$ cat config.mk
export PLATFORM = ihp-sg13g2
export DESIGN_NAME = cdb_arbiter
export DESIGN_NICKNAME = d
export VERILOG_FILES = /design/src/rtl/cdb_pkg.sv /design/src/rtl/rr_arbiter.sv /design/src/rtl/cdb_arbiter.sv
export SDC_FILE = /design/constraint.sdc
export NUM_CORES = 1
export LEC_CHECK = 0
export BUFFER_PORTS_ARGS = -buffer_cell sg13g2_buf_4
export CAP_MARGIN = 20
export CORE_AREA = 24 24 136 195
export DETAILED_ROUTE_END_ITERATION = 7
export DIE_AREA = 0 0 160 219
export GPL_ROUTABILITY_DRIVEN = 0
export PLACE_DENSITY = 0.76
export REMOVE_ABC_BUFFERS = 1
export SLEW_MARGIN = 10
export SYNTH_ARGS = -nofsm -noshare
export SYNTH_HDL_FRONTEND = slang
export SYNTH_SLANG_ARGS = --single-unit
$ cat constraint.sdc
create_clock -name clk_in -period 2.15 [get_ports clk_in]
set_clock_uncertainty 0.05 [all_clocks]
set_input_delay 0.1075 -clock clk_in [delete_from_list [all_inputs] [get_ports clk_in]]
set_output_delay 0.1075 -clock clk_in [all_outputs]
set_load 0.02 [all_outputs]
$ cat src/rtl/cdb_pkg.sv
// Shared types and helpers for the common-data-bus arbiter and its consumers.
package cdb_pkg;

  localparam int unsigned CDB_DATA_W   = 32;
  localparam int unsigned CDB_ROB_SIZE = 8;
  localparam int unsigned CDB_ROB_IX_W = $clog2(CDB_ROB_SIZE);

  typedef struct packed {
    logic                    valid;
    logic [CDB_ROB_IX_W-1:0] rob_ix;
    logic [CDB_DATA_W-1:0]   value;
  } cdb_msg_t;

  // Index of the set bit in a one-hot vector of up to 32 bits; 0 when empty.
  function automatic int unsigned onehot_to_idx(input logic [31:0] oh);
    int unsigned idx;
    idx = 0;
    for (int unsigned i = 0; i < 32; i++) begin
      if (oh[i[4:0]]) idx = i;
    end
    return idx;
  endfunction

endpackage

$ cat src/rtl/rr_arbiter.sv
// Combinational arbiter: lowest forced request wins, otherwise first request at or after ptr.
module rr_arbiter
  import cdb_pkg::*;
#(
  parameter int unsigned N     = 5,
  parameter int unsigned IDX_W = (N > 1) ? $clog2(N) : 1
) (
  input  logic [N-1:0]     req_i,
  input  logic [IDX_W-1:0] ptr_i,
  input  logic [N-1:0]     force_vec_i,
  output logic [N-1:0]     gnt_o,
  output logic [IDX_W-1:0] gnt_idx_o
);

  logic [IDX_W:0] pos;
  logic           found;
  logic [31:0]    gnt_wide;

  always_comb begin
    gnt_o = '0;
    found = 1'b0;
    pos   = '0;
    if (|force_vec_i) begin
      for (int unsigned i = 0; i < N; i++) begin
        if (force_vec_i[i] && !found) begin
          gnt_o[i] = 1'b1;
          found    = 1'b1;
        end
      end
    end else begin
      for (int unsigned k = 0; k < N; k++) begin
        pos = {1'b0, ptr_i} + (IDX_W + 1)'(k);
        if (pos >= (IDX_W + 1)'(N)) pos = pos - (IDX_W + 1)'(N);
        if (req_i[pos[IDX_W-1:0]] && !found) begin
          gnt_o[pos[IDX_W-1:0]] = 1'b1;
          found                 = 1'b1;
        end
      end
    end
  end

  assign gnt_wide  = 32'(gnt_o);
  assign gnt_idx_o = IDX_W'(onehot_to_idx(gnt_wide));

endmodule

$ cat src/rtl/cdb_arbiter.sv
// Common-data-bus arbiter: picks one FU result per cycle, registers the broadcast and
// strobes the winner's read line, with round-robin/fixed priority, aging and flush.
module cdb_arbiter
  import cdb_pkg::*;
#(
  parameter int unsigned NUM_FU       = 5,
  parameter int unsigned DATA_W       = CDB_DATA_W,
  parameter int unsigned ROB_SIZE     = CDB_ROB_SIZE,
  parameter int unsigned RR_MODE      = 1,
  parameter int unsigned STARVE_LIMIT = 7,
  localparam int unsigned ROB_IX_W    = $clog2(ROB_SIZE),
  localparam int unsigned SRC_W       = $clog2(NUM_FU),
  localparam int unsigned AGE_W       = (STARVE_LIMIT > 0) ? $clog2(STARVE_LIMIT + 1) : 1
) (
  input  logic                       clk_in,
  input  logic                       rst_n_in,
  input  logic                       flush_in,
  input  logic [NUM_FU-1:0]          fu_valid_in,
  input  logic [NUM_FU*ROB_IX_W-1:0] fu_rob_ix_in,
  input  logic [NUM_FU*DATA_W-1:0]   fu_data_in,
  output logic [NUM_FU-1:0]          fu_read_out,
  output logic                       cdb_valid_out,
  output logic [ROB_IX_W-1:0]        cdb_rob_ix_out,
  output logic [DATA_W-1:0]          cdb_value_out,
  output logic [SRC_W-1:0]           cdb_src_out
);

  logic [NUM_FU-1:0]   read_q, read_d, elig, force_vec, gnt;
  logic [SRC_W-1:0]    gnt_idx, arb_ptr, ptr_q, ptr_d, src_q, src_d;
  logic                cdb_valid_q, cdb_valid_d, grant_en;
  logic [ROB_IX_W-1:0] rob_ix_q, rob_ix_d, sel_rob_ix;
  logic [DATA_W-1:0]   value_q, value_d, sel_value;
  logic [AGE_W-1:0]    age_q [NUM_FU];
  logic [AGE_W-1:0]    age_d [NUM_FU];

  // An FU still shows valid during its read cycle; mask it so it is not granted twice.
  assign elig    = fu_valid_in & ~read_q;
  assign arb_ptr = (RR_MODE != 0) ? ptr_q : '0;

  always_comb begin
    for (int i = 0; i < NUM_FU; i++) begin
      force_vec[i] = (STARVE_LIMIT != 0) && elig[i] && (age_q[i] == AGE_W'(STARVE_LIMIT));
    end
  end

  rr_arbiter #(
    .N     (NUM_FU),
    .IDX_W (SRC_W)
  ) u_rr_arbiter (
    .req_i       (elig),
    .ptr_i       (arb_ptr),
    .force_vec_i (force_vec),
    .gnt_o       (gnt),
    .gnt_idx_o   (gnt_idx)
  );

  assign grant_en = (|gnt) && !flush_in;

  always_comb begin
    sel_rob_ix = '0;
    sel_value  = '0;
    for (int i = 0; i < NUM_FU; i++) begin
      if (gnt[i]) begin
        sel_rob_ix = fu_rob_ix_in[i*ROB_IX_W +: ROB_IX_W];
        sel_value  = fu_data_in[i*DATA_W +: DATA_W];
      end
    end
  end

  always_comb begin
    read_d      = grant_en ? gnt : '0;
    cdb_valid_d = grant_en;
    rob_ix_d    = rob_ix_q;
    value_d     = value_q;
    src_d       = src_q;
    ptr_d       = ptr_q;
    if (grant_en) begin
      rob_ix_d = sel_rob_ix;
      value_d  = sel_value;
      src_d    = gnt_idx;
      ptr_d    = (gnt_idx == SRC_W'(NUM_FU - 1)) ? '0 : gnt_idx + 1'b1;
    end
    // Flush freezes all ages so starving channels keep their standing.
    for (int i = 0; i < NUM_FU; i++) begin
      age_d[i] = age_q[i];
      if (!flush_in) begin
        if (gnt[i] || !fu_valid_in[i]) begin
          age_d[i] = '0;
        end else if (elig[i] && (age_q[i] != AGE_W'(STARVE_LIMIT))) begin
          age_d[i] = age_q[i] + 1'b1;
        end
      end
    end
  end

  always_ff @(posedge clk_in or negedge rst_n_in) begin
    if (!rst_n_in) begin
      read_q      <= '0;
      cdb_valid_q <= 1'b0;
      rob_ix_q    <= '0;
      value_q     <= '0;
      src_q       <= '0;
      ptr_q       <= '0;
      for (int i = 0; i < NUM_FU; i++) age_q[i] <= '0;
    end else begin
      read_q      <= read_d;
      cdb_valid_q <= cdb_valid_d;
      rob_ix_q    <= rob_ix_d;
      value_q     <= value_d;
      src_q       <= src_d;
      ptr_q       <= ptr_d;
      for (int i = 0; i < NUM_FU; i++) age_q[i] <= age_d[i];
    end
  end

  assign fu_read_out    = read_q;
  assign cdb_valid_out  = cdb_valid_q;
  assign cdb_rob_ix_out = rob_ix_q;
  assign cdb_value_out  = value_q;
  assign cdb_src_out    = src_q;

endmodule

==> metrics.md, run 1 <==
| Metric | Value |
|---|---|
| Status | finished with violations |
| Violated checks | max-fanout violations, negative setup slack |
| Crit. End Element | register |
| Clk sink count | 62 |
| FF-to-FF path depth | 15 |
| Area leader, netlist | dfrbpq_1 |
| Core area | approximately 0.019 mm2 |
| Largest net degree at the start of global routing | 17 |
| Initial antenna violation count | 0 |
| Hold Crit Start | fu_valid_in[1] |
| Distinct cells, synth | 32 |
| Cell count after synthesis | 573 |
| Rows | 44 |
| Yosys reg bits | 62 |
| Tot GR Track Use | 0.1095 |
| Vias | approximately 5700 |
| Reg2reg end | cdb_rob_ix_out[2] |
| Clk buf depth | 2 |
| Placed cell area | between 0.01 and 0.015 mm2 |
| Syn-to-layout area delta | 68.05% |
| R2R setup slack | -0.17 ns |
| # setup viols final | between 40 and 50 |
| Post-Place Setup Slack | -0.2123 ns |
| Max cap viols | 0 |
| Number of global-route vias before repair | about 5700 |
| Iter 0 DRT Violations | between 300 and 400 |
| CTS tree | done |
| CP Launch Type | register |
| Hold Fails Final Rpt | 0 |
| H-Tree Depth | 4 |
| ANT nets after route | 0 |
| Pins over their fanout limit | 1 |
| Placed insts | around 880 |
| Critical path type | reg -> reg |
| Slew at the pin closest to its max-slew limit | roughly 0.25 ns |
| Post-DP HPWL | ~24000 um |
| Mapped Area | roughly 0.0083 mm2 |
| Worst r2r src | arb_ptr[0] |
| DR WL/cell | ~31 um |
| Min cycle time layout | ~2.3 ns |
| Slew Limit Fails | 0 |
| DRC | 0 |
| Crit path DAT | 2.44 ns |
| Slew headroom | 0.8994 |
| Die X | approximately 160 um |
| Syn_area_per_cell | 14.48 um2 |
| Worst Slack Setup Final | -0.1665 ns |
| Starting Density | 0.4461 |
| CP required | about 2.3 ns |
| Synth warnings | 1 |
| Port Buffers | 226 |
| Vias/cell | approximately 6.2 |
| Worst min path class | in -> reg |
| Final Cell Area | about 0.014 mm2 |
| # Taps | 0 |
| Seq/Total Area, Yosys | 0.3661 |
| Layout Cells excl Fill | about 930 |
| Die Area | between 0.03 and 0.04 mm2 |
| First-pass GRT wire length | roughly 42000 um |
| Grt ovf | 0 |
| Num CTS Buffers | 17 |
| Hold depth | 4 |
| NumNets Final | 1117 |
| Clock transition at path regs | approximately 0.030 ns |
| RSZ-0062 raised after global routing | yes |
| Tcrit/Tclk final | 1.077 |
| CTS root buffer | buf_8 |
| Fmax achieved | between 400 and 500 MHz |
| Die Height | between 200 and 250 um |
| Worst-case hold path end point | age_q[11] |
| Skew-Pair Late Insertion Delay | a little under 0.3 ns |
| Fraction of layout cells with a size suffix above 1 | 0.3576 |
| Detailed Routing Iterations Pass 1 | 4 |
| Crit path max fanout | 8 |
| IO Pins | about 230 |
| WL final | approximately 29000 um |
| Largest cells by area after synthesis | dfrbpq_1, mux2_1, nand2b_1, nand4_1, nand2_1 |
| Main synth FF type | dfrbpq_1 |
| Ant. Diodes | 0 |
| Area share of the largest cell type after synthesis | 0.3661 |
cells in the mapped netlist (3+ instances only):
cell / n
buf_1: 27
inv_1: 13
dfrbpq_1: 62
o21ai_1: 22
and4_1: 3
buf_8: 4
nor2_1: 40
a21oi_1: 24
nand3_1: 7
nand3b_1: 5
mux2_1: 42
nand2_1: 60
nand2b_1: 81
and3_1: 4
a221oi_1: 8
a22oi_1: 40
and2_1: 17
nor3_1: 9
or2_1: 6
nor2b_1: 7
a21o_1: 12
nor4_1: 4
or3_1: 5
buf_2: 14
buf_16: 3
nand4_1: 45
worst max path at each step:
stage                    from                 to  slack (ns)  depth (start not counted)
3_5_place_dp       arb_ptr[2]  cdb_value_out[12]       -0.21                         14
4_1_cts            arb_ptr[0]   cdb_value_out[7]       -0.04                         13
2_1_floorplan      arb_ptr[0]         arb_ptr[1]       -1.09                         11
6_report           arb_ptr[0]  cdb_rob_ix_out[2]       -0.17                         15
5_1_grt        fu_read_out[2]   cdb_value_out[5]       -0.32                         19
3_3_place_gp       arb_ptr[2]  cdb_rob_ix_out[0]       -0.11                         14
cells in the final DEF (no fill, tap or decap), drive strengths merged, types with 5 or more instances in the layout:
cell type	netlist	final
a21o	12	12
a21oi	24	24
a221oi	8	8
a22oi	40	40
and2	17	17
buf	50	406
dfrbpq	62	62
inv	14	16
mux2	42	42
nand2	61	61
nand2b	81	81
nand3	7	7
nand3b	5	5
nand4	45	45
nor2	40	40
nor2b	9	9
nor3	9	9
o21ai	22	22
or2	6	6
or3	5	5
worst max-delay path, stage by stage, from the launching register on:
cell      delay, ns
dfrbpq_2       0.20
nor2b_2        0.13
buf_1          0.09
mux2_1         0.17
o21ai_1        0.13
buf_2          0.14
nor4_2         0.05
and2_1         0.09
or4_1          0.24
a221oi_1       0.22
and3_1         0.20
a21o_2         0.14
inv_4          0.05
buf_8          0.09
buf_16         0.08
mux2_1         0.13
cell families (layout without fill, tap and decap cells):
group,after synthesis,in the layout,synth area share
DFF,62,62,0.3661
buffers and inverters,64,425,0.08005
muxes,42,42,0.09186
xor gates and xnor gates,1,1,0.001750
AOI/OAI and AO/OA,106,106,0.1350
and+or+nand+nor,298,298,0.3252
stage by stage:
| stage | setup TNS [ns] | hold slack [ns] | util |
|---|---|---|---|
| after CTS | -0.4509 | 0.03857 | 0.7327 |
| after detailed placement | -6.790 | 0.2355 | 0.6658 |
| after floorplan | -49.82 | 0.1134 | - |
| final | -6.077 | 0.05586 | 0.7496 |
| after global routing | -13.21 | 0.03696 | 0.7496 |
| after global placement | -2.817 | 0.2216 | 0.6658 |
cell type report:
cell class	count	area, um2
Inverter	14	83.46
Clock inverter	2	10.89
Timing Repair Buffer	392	5362
Multi-Input combinational cell	447	4697
Clock buffer	17	749.3
Fill cell	776	4658
Sequential cell	62	3041
repair_timing:
item,4_1_cts,5_1_grt
endpoints found under the setup margin,53,59
cloned,0,0
hold endpoints to repair,8,0
resized for setup,37,35
pin swaps,36,22
setup buffers,25,17
hold buffers,3,0
layer usage:
metal | GRT usage | up-vias | routed length, um
Metal4 | 0.007819 | 4 | 2099
Metal5 | 0 | - | 7
Metal2 | 0.2848 | 2652 | 14850
Metal1 | - | 2796 | -
Metal3 | 0.1605 | 293 | 12080
state kept, by name, indices dropped and copies added (netlist names):
name / flops
cdb_value_out: 32
age_q: 15
fu_read_out: 5
arb_ptr: 3
cdb_rob_ix_out: 3
cdb_src_out: 3
cdb_valid_out: 1
Power of run 1 is not shown: default switching activity piles up to over one toggle a cycle in this logic, so the estimate is an artifact.
==> run 2: changes to the inputs <==
CORE_AREA = 24 24 135 193   (was 24 24 136 195)
CTS_BUF_LIST = sg13g2_buf_8   (was default)
DIE_AREA = 0 0 159 217   (was 0 0 160 219)
PLACE_DENSITY = 0.78   (was 0.76)
==> run 2 against run 1 <==
The run still ends with max-fanout violations, negative setup slack unresolved. Critical path depth increased by 2. Sequential share of layout area increased by 0.77 points. Hold slack got worse by 0.023 ns. Setup slack improved by 0.035 ns. Maximum frequency increased by 1.5%. Clock-buffer cell count unchanged. Sequential cell count unchanged.
==> metrics.md, run 2 (synthesis gave the netlist of run 1 again) <==
| Metric | Value |
|---|---|
| Largest net degree at the start of global routing | 17 |
| Worst path bufs/invs | 7 |
| Leading cell type in the layout, fill and taps excluded | buf_4 |
| Slew headroom | 0.8935 |
| Vias/cell | slightly above 6 |
| # hold bufs at CTS | 0 |
| Detailed Routing Iterations Pass 1 | 4 |
| CP top delay family | simple AND/OR/NAND/NOR gates |
| Clk buf depth | 2 |
| Worst min path class | in -> reg |
| Critical path type | reg -> reg |
| CTS tree | done |
| Fillers | roughly 810 |
| Largest stage delay on the critical path | 0.25 ns |
| H-Tree Depth | 4 |
| # setup viols final | 39 |
| Crit path cell chain | nor2b_2 > mux2_1 > o21ai_1 > buf_2 > buf_1 > nor2_2 > nand4_1 > buf_4 > buf_8 > nor3_2 > or4_1 > buf_8 > buf_8 > buf_2 > nand2_1 > nand4_1 > mux2_1 |
| Metal3 routed WL | about 13000 um |
| DR WL/cell | between 30 and 40 um |
| Vias | approximately 5700 |
| Num CTS Buffers | 17 |
| Post-DP HPWL | roughly 24000 um |
| Iter 0 DRT Violations | ~500 |
| Register area | 0.003041 mm2 |
| DRT Metal2 WL | approximately 15000 um |
| Min cycle time layout | about 2.3 ns |
| Tcrit/Tclk final | 1.061 |
| # Taps | 0 |
| Syn-to-layout area delta | 62.32% |
| Hold Fails Final Rpt | 0 |
| Starting Density | 0.4499 |
| CTS root buffer | buf_8 |
| IO Pins | 227 |
| Rows | 44 |
| Worst Slack Setup Final | -0.1317 ns |
| Fmax achieved | 438.3 MHz |
| Metal4 WL post-DR | about 2300 um |
| Max cap viols | 0 |
| Initial antenna violation count | 0 |
| Core area | ~0.018 mm2 |
| NumNets Final | ~1100 |
| Post-Place Setup Slack | -0.1955 ns |
| Final Cell Area | around 0.013 mm2 |
| Slowest CP cell | or4_1 |
| Status | finished with violations |
| First-pass GRT wire length | between 40000 and 50000 um |
| Commonest cells after routing, fill and taps aside | buf_4, buf_1, nand2b_1 |
| Most frequent CP cell | buf_8 |
| Die Area | around 0.035 mm2 |
| Multi-input logic area | between 0.004 and 0.005 mm2 |
| CP Launch Type | register |
| Skew-Pair Late Insertion Delay | between 0.2 and 0.25 ns |
| Slew at the pin closest to its max-slew limit | ~0.27 ns |
| Clock transition at path regs | 0.03 ns |
| Violated checks | max-fanout violations, negative setup slack |
| Max FFs per register | 32 |
| Clk sink count | a little over 60 |
| Placed cell area | 0.01217 mm2 |
| WL final | a little under 30000 um |
| Crit path max fanout | 7 |
| Number of global-route vias before repair | a little under 6000 |
| Grt ovf | 0 |
| Die X | approximately 160 um |
| Fraction of layout cells with a size suffix above 1 | 0.3665 |
| Die Height | between 200 and 250 um |
| Pins over their fanout limit | 1 |
| RSZ-0062 raised after global routing | yes |
| Slew Limit Fails | 0 |
| ANT nets after route | 0 |
| CP required | between 2 and 2.5 ns |
| Crit path DAT | around 2.3 ns |
| Port Buffers | roughly 230 |
| DRC | 0 |
| Tot GR Track Use | 0.1138 |
| Ant. Diodes | 0 |
| Crit. End Element | register |
run 2: cell types whose count changed in the layout (fill, tap and decap cells not counted), sizes merged:
cell,previous run,this run
buf,406,411
dlygate4sd3,3,0
run 2: layout make-up:
| type | count | share of cell area |
|---|---|---|
| multi-input cells | 447 | 0.3496 |
| flip-flops and latches | 62 | 0.2258 |
| clock buffers | 17 | 0.02977 |
| clock inverters | 2 | 0.0008083 |
| inverters | 14 | 0.006062 |
| repair buffers | 394 | 0.3880 |
run 2: tightest hold or removal path, delay by kind of cell:
family | cells | cell delay (ns)
AO/OA/AOI/OAI | 1 | 0.05
buffers and inverters | 2 | 0.11
run 2: path summary, 6_finish.rpt:
kind / slack, ns / from / endpoint / cells after the start
max: -0.13 / arb_ptr[0] / cdb_value_out[2] / 17
min: 0.03 / fu_valid_in[0] / age_q[13] / 3
max reg2reg: -0.13 / arb_ptr[0] / cdb_value_out[2] / 17
min reg2reg: 0.25 / age_q[0] / age_q[0] / 2
max in group asynchronous: 1.37 / rst_n_in / cdb_value_out[9] / 4
min in group asynchronous: 0.05 / rst_n_in / cdb_value_out[1] / 1
run 2: metrics by stage:
stage          hold WS, ns  setup TNS (ns)  instances  utilization
6_report           0.03286          -3.849        936       0.7303
5_1_grt            0.01894          -8.044        936       0.7303
4_1_cts            0.01727         -0.1904        933       0.7115
3_5_place_dp        0.2391          -5.765        884       0.6600
3_3_place_gp        0.2205          -2.431        884       0.6600
2_1_floorplan       0.1134          -49.82        523            -
run 2: what timing repair did:
item | CTS | global route
setup buffers | 34 | 7
pin swaps | 25 | 36
gates resized for setup | 52 | 52
endpoints found under the setup margin | 50 | 53
run 2: layer usage:
metal,up-vias,GRT usage,part of all wire
Metal4,4,0.01343,0.078
Metal5,-,0,0.000067
Metal3,326,0.1657,0.42
Metal2,2585,0.2922,0.50
Metal1,2808,-,-
Power of run 2 is left out for the same reason.
